$ cat src/rtl/nibble_serial_adder_ctrl_if.sv
// Bundle of request, result and adder-facing signals for the nibble-serial adder controller.
// No storage: pure wiring, zero latency.
// There is no backpressure. A request is taken only while the controller is idle, and busy reports when it is not.
interface nibble_serial_adder_ctrl_if #(
  parameter int NIBBLES = 4
);
  localparam int W = 4 * NIBBLES;

  // request side
  logic         start;
  logic [W-1:0] a;
  logic [W-1:0] b;
  logic         carry_in;

  // result side
  logic         busy;
  logic         done;
  logic [W-1:0] sum;
  logic         carry_out;

  // external 4-bit adder stage
  logic [3:0]   add_a;
  logic [3:0]   add_b;
  logic         add_cin;
  logic [3:0]   add_sum;
  logic         add_cout;

  // requester / result consumer
  modport master (
    output start, a, b, carry_in,
    input  busy, done, sum, carry_out
  );

  // controller
  modport slave (
    input  start, a, b, carry_in, add_sum, add_cout,
    output busy, done, sum, carry_out, add_a, add_b, add_cin
  );

  // the 4-bit adder stage
  modport adder (
    input  add_a, add_b, add_cin,
    output add_sum, add_cout
  );
endinterface

$ cat src/rtl/nibble_serial_adder_ctrl.sv


module nibble_serial_adder_ctrl #(
  parameter int NIBBLES = 4
) (
  input  logic                       clk,
  input  logic                       reset,
  nibble_serial_adder_ctrl_if.slave  bus
);
  localparam int W  = 4 * NIBBLES;
  localparam int IW = (NIBBLES > 1) ? $clog2(NIBBLES) : 1;

  typedef enum logic [1:0] {
    S_IDLE = 2'd0,
    S_RUN  = 2'd1,
    S_DONE = 2'd2
  } state_t;

  state_t        state_q;
  logic [IW-1:0] idx_q;
  logic [IW-1:0] idx_d;
  logic          carry_q;
  logic [W-1:0]  a_q;
  logic [W-1:0]  b_q;
  logic [W-1:0]  sum_q;
  logic          cout_q;
  logic          busy_q;
  logic          done_q;

  logic          last_nib;
  logic [3:0]    a_nib;
  logic [3:0]    b_nib;

  // Select the current nibble of each latched operand, and find the last slice.
  always_comb begin
    a_nib    = a_q[{idx_q, 2'b00} +: 4];
    b_nib    = b_q[{idx_q, 2'b00} +: 4];
    last_nib = (idx_q == IW'(NIBBLES - 1));
    idx_d    = idx_q + IW'(1);
  end

  // Keep the adder inputs quiet outside RUN, so idle cycles show no stray activity.
  assign bus.add_a   = (state_q == S_RUN) ? a_nib : 4'h0;
  assign bus.add_b   = (state_q == S_RUN) ? b_nib : 4'h0;
  assign bus.add_cin = (state_q == S_RUN) ? carry_q : 1'b0;

  assign bus.busy      = busy_q;
  assign bus.done      = done_q;
  assign bus.sum       = sum_q;
  assign bus.carry_out = cout_q;

  // Control FSM. It accepts a request, steps through the nibbles, then pulses done.
  always_ff @(posedge clk or posedge reset) begin
    if (reset) begin
      state_q <= S_IDLE;
      idx_q   <= '0;
      carry_q <= 1'b0;
      a_q     <= '0;
      b_q     <= '0;
      sum_q   <= '0;
      cout_q  <= 1'b0;
      busy_q  <= 1'b0;
      done_q  <= 1'b0;
    end else begin
      case (state_q)
        S_IDLE: begin
          done_q <= 1'b0;
          if (bus.start) begin
            a_q     <= bus.a;
            b_q     <= bus.b;
            carry_q <= bus.carry_in;
            idx_q   <= '0;
            cout_q  <= 1'b0;
            busy_q  <= 1'b1;
            state_q <= S_RUN;
          end
        end
        S_RUN: begin
          sum_q[{idx_q, 2'b00} +: 4] <= bus.add_sum;
          carry_q                    <= bus.add_cout;
          if (last_nib) begin
            // idx returns to 0 so it never points past the top slice.
            cout_q  <= bus.add_cout;
            done_q  <= 1'b1;
            idx_q   <= '0;
            state_q <= S_DONE;
          end else begin
            idx_q <= idx_d;
          end
        end
        S_DONE: begin
          done_q  <= 1'b0;
          busy_q  <= 1'b0;
          state_q <= S_IDLE;
        end
        default: begin
          done_q  <= 1'b0;
          busy_q  <= 1'b0;
          idx_q   <= '0;
          state_q <= S_IDLE;
        end
      endcase
    end
  end
endmodule

$ cat src/flat_wrapper.sv
// flat-port wrapper written by rule: the top's interface ports become plain ports
module nibble_serial_adder_ctrl_flat 
#(
  parameter int NIBBLES = 4
)
  (clk, reset, bus_start, bus_a, bus_b, bus_carry_in, bus_add_sum, bus_add_cout, bus_busy, bus_done, bus_sum, bus_carry_out, bus_add_a, bus_add_b, bus_add_cin);
  nibble_serial_adder_ctrl_if #(.NIBBLES(NIBBLES)) bus_i ();
  input  logic clk;
  input  logic reset;
  input wire logic [$bits(bus_i.start)-1:0] bus_start;
  input wire logic [$bits(bus_i.a)-1:0] bus_a;
  input wire logic [$bits(bus_i.b)-1:0] bus_b;
  input wire logic [$bits(bus_i.carry_in)-1:0] bus_carry_in;
  input wire logic [$bits(bus_i.add_sum)-1:0] bus_add_sum;
  input wire logic [$bits(bus_i.add_cout)-1:0] bus_add_cout;
  output wire logic [$bits(bus_i.busy)-1:0] bus_busy;
  output wire logic [$bits(bus_i.done)-1:0] bus_done;
  output wire logic [$bits(bus_i.sum)-1:0] bus_sum;
  output wire logic [$bits(bus_i.carry_out)-1:0] bus_carry_out;
  output wire logic [$bits(bus_i.add_a)-1:0] bus_add_a;
  output wire logic [$bits(bus_i.add_b)-1:0] bus_add_b;
  output wire logic [$bits(bus_i.add_cin)-1:0] bus_add_cin;
  assign bus_i.start = bus_start;
  assign bus_i.a = bus_a;
  assign bus_i.b = bus_b;
  assign bus_i.carry_in = bus_carry_in;
  assign bus_i.add_sum = bus_add_sum;
  assign bus_i.add_cout = bus_add_cout;
  assign bus_busy = bus_i.busy;
  assign bus_done = bus_i.done;
  assign bus_sum = bus_i.sum;
  assign bus_carry_out = bus_i.carry_out;
  assign bus_add_a = bus_i.add_a;
  assign bus_add_b = bus_i.add_b;
  assign bus_add_cin = bus_i.add_cin;
  nibble_serial_adder_ctrl #(.NIBBLES(NIBBLES)) u_core (.clk(clk), .reset(reset), .bus(bus_i));
endmodule
$ cat config.mk
export PLATFORM = ihp-sg13g2
export DESIGN_NAME = nibble_serial_adder_ctrl_flat
export DESIGN_NICKNAME = d
export VERILOG_FILES = /design/src/rtl/nibble_serial_adder_ctrl_if.sv /design/src/rtl/nibble_serial_adder_ctrl.sv /design/src/flat_wrapper.sv
export SDC_FILE = /design/constraint.sdc
export NUM_CORES = 1
export LEC_CHECK = 0
export ABC_CLOCK_PERIOD_IN_PS = 4100
export BUFFER_PORTS_ARGS = -buffer_cell sg13g2_buf_2
export CAP_MARGIN = 20
export CORE_MARGIN = 24
export CORE_UTILIZATION = 57
export DETAILED_ROUTE_END_ITERATION = 7
export PLACE_DENSITY = 0.84
export RECOVER_POWER = 100
export SLEW_MARGIN = 20
export SYNTH_ARGS = -nofsm -noshare
export SYNTH_HDL_FRONTEND = slang
export SYNTH_SLANG_ARGS = --single-unit
$ cat constraint.sdc
create_clock -name clk -period 4.1 [get_ports clk]
set_input_delay 0.41 -clock clk [delete_from_list [all_inputs] [get_ports clk]]
set_output_delay 0.41 -clock clk [all_outputs]
set_load 0.005 [all_outputs]
### Word-level counts from Yosys, hierarchy flattened

Index checks and enable logic that the tools add are counted.
W data, S select, Z words.

* flip-flop bits (word level): 56
* input bits: 41
* output and inout port bits: 28
* word-level logic and storage cells: 49

* shift operators: 4
* equal/unequal tests: 5
* bitwise logic cells: 2
* muxes and demuxes: 19
* reduce and logical (&&, ||, !) cells: 8
* add/sub/neg operators: 2

Operators by type and width (count)
* $shiftx A16 B5 Y4: 2
* $bwmux W16: 1
* $shift A4 B6 Y16 const A: 1
* $shiftx A4 B6 Y16: 1
* $reduce_and A2 Y1: 5
* $mux W2: 4
* $mux W4: 2
* $mux W1: 7
* $neg A4 Y6: 1
* $pmux W1 S2: 3
* $pmux W2 S3: 1
* $eq A2 B2 Y1 const B: 2
* $pmux W2 S2: 1
* $reduce_and A3 Y1: 1
* $add A2 B1 Y2 const B: 1
* $eq A2 B1 Y1 const B: 1
* $logic_not A2 Y1: 1
* $ne A2 B1 Y1 const B: 1
* $ne A2 B2 Y1 const B: 1
* $not A1 Y1: 2
* $reduce_bool A2 Y1: 1

### Logic depth before layout (Yosys ltp)

Gate-level depths: netlist (run 1).

* depth in word-level cells: 3
* mapped depth: 5
* mapped depth without buffers: 3

### Worst setup path after synthesis (run 1)

OpenSTA, ideal clock, no wires.

* kind: register to output
* start: register u_core.idx_q[0]
* end: output port bus_add_a[0]
* stages on the path, launching flop included: 5
* slack: 3003 ps
* data required time: 3690 ps
* arrival time: 687 ps
* path buffers: 2
* cells stage by stage: dfrbpq_1 buf_2 buf_8 mux4_1 and2_1

* longest elaborated chain between the ends: 2

RTL lines
* start, declared: line nibble_serial_adder_ctrl.sv:20 `logic [IW-1:0] idx_q;`
* start signal, assigned: line nibble_serial_adder_ctrl.sv:88 `idx_q <= idx_d;`
* $shiftx A16 B5 Y4: line nibble_serial_adder_ctrl.sv:36 `a_nib = a_q[{idx_q, 2'b00} +: 4];`
* $mux W4: line nibble_serial_adder_ctrl.sv:43 `assign bus.add_a = (state_q == S_RUN) ? a_nib : 4'h0;`
* end, declared: line flat_wrapper.sv:20 `output wire logic [$bits(bus_i.add_a)-1:0] bus_add_a;`

No other way between the ends.

### Worst setup path after layout (run 1)

* start: register u_core.state_q[0]
* end: output port bus_add_b[0]

* longest elaborated chain between the ends: 2

RTL lines
* start, declared: line nibble_serial_adder_ctrl.sv:19 `state_t state_q;`
* start signal, assigned: line nibble_serial_adder_ctrl.sv:55 `state_q <= S_IDLE;`
* start signal, assigned: line nibble_serial_adder_ctrl.sv:75 `state_q <= S_RUN;`
* start signal, assigned: line nibble_serial_adder_ctrl.sv:86 `state_q <= S_DONE;`
* $eq A2 B1 Y1: line nibble_serial_adder_ctrl.sv:44 `assign bus.add_b = (state_q == S_RUN) ? b_nib : 4'h0;`
* $mux W4: line nibble_serial_adder_ctrl.sv:44
* end, declared: line flat_wrapper.sv:21 `output wire logic [$bits(bus_i.add_b)-1:0] bus_add_b;`

No other way between the ends.

==> flow_summary_export.csv, run 1 <==
group,metric,value,unit
run,cap_violations,0,
sta,tightest_slew,0.411,ns
power,powerDensity,392,nW/um^2
power,leakagePower,174,nW
sta,min_period,1.65,ns
detailed_routing,dr_wl_metal4,112,um
sta,timing.hold.ws,0.291,ns
die,initial_core_util,60.7,%
finish,antenna_cells,0,
power,power.total,2.00,mW
critical_path,required,3.69,ns
finish,nets,288,
critical_path,critPathMaxFanout,8,
clock_network,cts_hold_buf,0,
sta,tns,0,ns
detailed_routing,drt.antenna.violating_nets,0,
logic_synthesis,yosys_warnings,1,
detailed_routing,wl_per_cell,34.0,um
finish,area_growth_syn_to_layout,14.7,%
power,ir_drop,2.65,mV
finish,finalInstanceArea,5110,sq um
detailed_routing,drt_wl_total,8.33,mm
critical_path,endpoint_kind,"primary output",
logic_synthesis,synth_top_area_cell,"dfrbpq_1",
die,fp.dieH,136,um
clock_network,path_clk_slew,0.05,ns
finish,final-instance-count-excl-fill,245,
die,nWellTaps,0,
detailed_routing,drtPass1Iterations,4,
grt,grt.total_usage,6.30,%
die,die-area,18600,sq um
critical_path,worstPathArrival,1.24,ns
critical_path,rrSetupSlack,2.63,ns
sta,fin_crit_sh,40.4,%
critical_path,r2r_end,"u_core.a_q[14]",
min_path,hold_depth,2,
sta,rsz0062_at_grt,"false",
grt,grt-ovfl-total,0,
clock_network,htree_levels,3,
detailed_routing,route.vias.total,1498,
critical_path,worstSetupPathType,"register to primary output",
die,ioPinCount,69,
grt,grt_max_degree,9,
die,placementRows,22,
clock_network,cts_made_buffers,9,
logic_synthesis,synth_area_leaders,"dfrbpq_1 (62%), mux2_1 (20%), mux4_1 (6.8%)",
sta,fmax,604,MHz
clock_network,post-cts-setup-buffer-count,0,
detailed_routing,drt_iter0_drc,105,
sta,drv_fanout,0,
placement,dpl_cell_area,5040,sq um
critical_path,r2r_cells,6,
grt,grt_pass1_wl,12.1,mm
detailed_routing,viasPerCell,6.11,
logic_synthesis,synthDistinctLibCells,21,
logic_synthesis,syn-cell-area,4460,sq um
logic_synthesis,syn_avg_cell_area,27.9,sq um
placement,post-place-ws,2.35,ns
sta,hold_viol,0,
logic_synthesis,ys_ff_latch,56,
finish,ff_latch_area,2740,sq um
clock_network,clk-insertion-delay-late,0.23,ns
placement,placedCellCount,236,
clock_network,clkSinkCount,56,
detailed_routing,drc,0,
logic_synthesis,synth_fp_nets,201,
critical_path,start_kind,"register",
logic_synthesis,netlist_top_cells_count,"dfrbpq_1 (56), mux2_1 (50), and2_1 (10)",
logic_synthesis,synth.most_common_cell,"dfrbpq_1",
clock_network,ctsResizeCount,0,
logic_synthesis,yosysSeqAreaShare,61.5,%
sta,maxSlewViolCount,0,
detailed_routing,wl_metal2,4.81,mm
min_path,min_to,"u_core.bus.done",
logic_synthesis,synthFlopType,"dfrbpq_1",
sta,setup_ws,2.45,ns
status,status,"completed",
min_path,min_path_type,"register to register",
placement,portBuffers,68,
grt,antenna_found_initial,0,
sta,clock_skew,0.00599,ns
placement,dp_hpwl,6.91,mm
min_path,hold_path.startpoint,"u_core.bus.done",
sta,slew_headroom,83.6,%
logic_synthesis,syn_inst,160,
die,dieWidth,136,um
logic_synthesis,netlist.area_leader.share,61.5,%
sta,finalSetupViolCount,0,
detailed_routing,wl_metal3,3.41,mm
finish,drive_gt1_share,20.0,%
placement,place_congestion,0.505,
die,design.core.area,7340,sq um
finish,nFillCells,325,
clock_network,cts.path.max_buffers,2,
grt,grt_pass1_vias,1584,
finish,finish.utilization,69.6,%
clock_network,cts_root_buf,"buf_4",
clock_network,cts_tree,"built",
critical_path,r2r_start,"u_core.state_q[1]",
finish,multi_input_area,1530,sq um
power by group:
part	internal, mW	switching, mW	total, mW
logic	0.374	0.231	0.605
registers	1.11	0.0988	1.21
clock network	0.0810	0.108	0.189
logic make-up (layout without fill, tap and decap cells):
family,after synthesis,after routing,share of synthesized area (%)
muxes,58,58,27.2
AOI/OAI and AO/OA,7,7,1.55
xor gates and xnor gates,1,1,0.326
buffers and inverters,13,98,3.99
and+or+nand+nor,25,25,5.41
DFF,56,56,61.5
worst max path at each step:
stage / startpoint / endpoint / slack (ns) / cells past startpoint
floorplan: reset / u_core.a_q[0] / 2.50 / 1
global placement: bus_start / u_core.a_q[2] / 2.44 / 7
detailed placement: bus_start / u_core.a_q[14] / 2.35 / 7
CTS: u_core.idx_q[0] / bus_add_a[2] / 2.44 / 4
global route: u_core.state_q[0] / bus_add_b[0] / 2.25 / 4
finish: u_core.state_q[0] / bus_add_b[0] / 2.45 / 4
per-layer routing:
layer | vias up | part of all wire [%] | global-route usage [%]
Metal5 | - | 0 | 0
Metal4 | 0 | 1.3 | 0
Metal3 | 23 | 41 | 8.84
Metal2 | 680 | 58 | 17.4
Metal1 | 795 | - | -
flip-flops by register name (all words and copies together), names as in the netlist:
signal	flops
u_core.a_q	16
u_core.b_q	16
u_core.bus.busy	1
u_core.bus.carry_out	1
u_core.bus.done	1
u_core.bus.sum	16
u_core.carry_q	1
u_core.idx_q	2
u_core.state_q	2
cell usage in the layout (no fill, tap or decap):
cell,count
nand3b_1,2
mux2_1,50
and3_1,1
nor2b_1,3
nor3_1,1
a21oi_1,3
a22oi_1,1
mux4_1,8
or2_1,1
o21ai_1,2
buf_4,9
nand2b_1,3
buf_1,46
buf_2,40
dfrbpq_1,56
inv_1,3
and2_1,10
a21o_1,1
xnor2_1,1
nor2_1,4
cell type report:
class / instances / area share (%)
sequential: 56 / 53.7
multi-input combinational: 91 / 29.8
timing repair buffer: 86 / 13.6
clock buffer: 9 / 2.56
inverter: 3 / 0.319
worst max-delay path, cell delays in order, from the launching register on:
cell and delay [ns]:
dfrbpq_1 0.25, nor2b_1 0.34, buf_1 0.22, and2_1 0.12
buf_1 0.09
Power figures use the tool's default switching activity.
==> run 2: changes to the inputs <==
- ABC_CLOCK_PERIOD_IN_PS: 4100 -> 1600
- CORE_UTILIZATION: 57 -> 53
- PLACE_DENSITY: 0.84 -> 0.79
- clock period: 4.1 -> 1.6 ns (I/O delays scaled with it)
==> flow_summary_export.csv, run 2 (synthesis results as in run 1) <==
group,metric,value,unit
critical_path,start_kind,"register",
detailed_routing,drtPass1Iterations,4,
critical_path,path_cells,"buf_1 -> mux4_1 -> and2_1 -> buf_1",
grt,grt_pass1_wl,11.5,mm
placement,dp_hpwl,6.21,mm
sta,hold_viol,0,
critical_path,cpMostUsedCell,"buf_1",
sta,slew_headroom,86.5,%
sta,maxSlewViolCount,0,
clock_network,cts_tree,"built",
die,ioPinCount,69,
placement,portBuffers,68,
sta,min_period,1.31,ns
finish,nFillCells,376,
die,nWellTaps,0,
die,design.core.area,7970,sq um
grt,grt_max_degree,9,
power,leakagePower,211,nW
critical_path,endpoint_kind,"primary output",
critical_path,cp_top_family,"buffers and inverters",
clock_network,clkSinkCount,56,
grt,grt_pass1_vias,1602,
detailed_routing,drt_iter0_drc,77,
clock_network,clk-insertion-delay-late,0.23,ns
detailed_routing,drt_wl_total,7.65,mm
finish,area_growth_syn_to_layout,14.9,%
detailed_routing,wl_per_cell,31.1,um
power,ir_drop,8.31,mV
clock_network,htree_levels,3,
sta,rsz0062_at_grt,"false",
sta,drv_fanout,0,
clock_network,cts_root_buf,"buf_4",
clock_network,ctsResizeCount,0,
detailed_routing,viasPerCell,5.89,
die,fp.dieH,140,um
sta,fin_crit_sh,81.7,%
grt,antenna_found_initial,0,
finish,layout_commonest_cell,"dfrbpq_1",
sta,finalSetupViolCount,0,
critical_path,crit_slowest_cell,"mux4_1",
critical_path,worstSetupPathType,"register to primary output",
grt,grt.total_usage,5.58,%
die,initial_core_util,55.9,%
clock_network,cts_made_buffers,9,
clock_network,cts_hold_buf,0,
power,powerDensity,992,nW/um^2
sta,fmax,765,MHz
clock_network,cts.path.max_buffers,2,
critical_path,critPathMaxFanout,7,
clock_network,post-cts-setup-buffer-count,0,
sta,clock_skew,0.00369,ns
critical_path,required,1.44,ns
detailed_routing,drc,0,
critical_path,slowest_delay,0.30,ns
sta,tightest_slew,0.338,ns
critical_path,crit_buf_inv,2,
finish,finish.utilization,64.3,%
status,status,"completed",
sta,tns,0,ns
finish,nets,289,
die,placementRows,23,
placement,place_congestion,0.545,
finish,final_cell_mix,"dfrbpq_1 (56), mux2_1 (50), buf_1 (47)",
finish,antenna_cells,0,
finish,drive_gt1_share,20.3,%
critical_path,worstPathArrival,1.15,ns
min_path,min_path_type,"input pin to register",
die,dieWidth,140,um
clock_network,path_clk_slew,0.05,ns
grt,grt-ovfl-total,0,
run,cap_violations,0,
die,die-area,19500,sq um
detailed_routing,route.vias.total,1449,
detailed_routing,drt.antenna.violating_nets,0,
run 2: cell count changes in the layout (fill, tap and decap cells not counted), sizes merged:
cell,delta
buf,+1
run 2: report_power, final:
| group | total, mW | internal (mW) | switching, mW |
|---|---|---|---|
| clock | 0.481 | 0.207 | 0.274 |
| sequential | 3.08 | 2.84 | 0.236 |
| combinational | 1.52 | 0.964 | 0.557 |
| total | 5.08 | 4.02 | 1.07 |
run 2: worst paths after layout:
kind / start / to / slack (ns) / cells after the start
max: u_core.idx_q[0] / bus_add_a[0] / 0.29 / 4
min: bus_b[11] / u_core.b_q[11] / 0.11 / 2
max reg2reg: u_core.state_q[1] / u_core.a_q[3] / 0.46 / 4
min reg2reg: u_core.carry_q / u_core.carry_q / 0.30 / 2
max in group asynchronous: reset / u_core.bus.sum[10] / 0.80 / 4
min in group asynchronous: reset / u_core.a_q[12] / 0.27 / 2
run 2: layout make-up:
class | instances | area (sq um) | share of cell area, %
inverters | 3 | 16.3 | 0.319
clock buffers | 9 | 131 | 2.55
flip-flops and latches | 56 | 2740 | 53.5
multi-input cells | 91 | 1530 | 29.9
repair buffers | 87 | 704 | 13.7
run 2: through the flow:
stage          setup slack (ns)  instance area [sq um]  power (mW)  hold WS, ns  std cells
2_1_floorplan             0.251                   4460        4.25        0.269        160
3_3_place_gp              0.480                   5050        4.73        0.272        237
3_5_place_dp              0.436                   5050        4.76        0.285        237
4_1_cts                   0.245                   5180        5.24        0.100        246
5_1_grt                   0.182                   5120        5.37       0.0884        246
6_report                  0.293                   5120        5.08        0.113        246
run 2: per-layer routing:
| metal | GRT usage [%] | part of all wire (%) | routed length (um) |
|---|---|---|---|
| Metal5 | 0 | 0 | 0 |
| Metal4 | 0 | 0.31 | 24 |
| Metal3 | 9.09 | 46 | 3530 |
| Metal2 | 13.7 | 54 | 4100 |
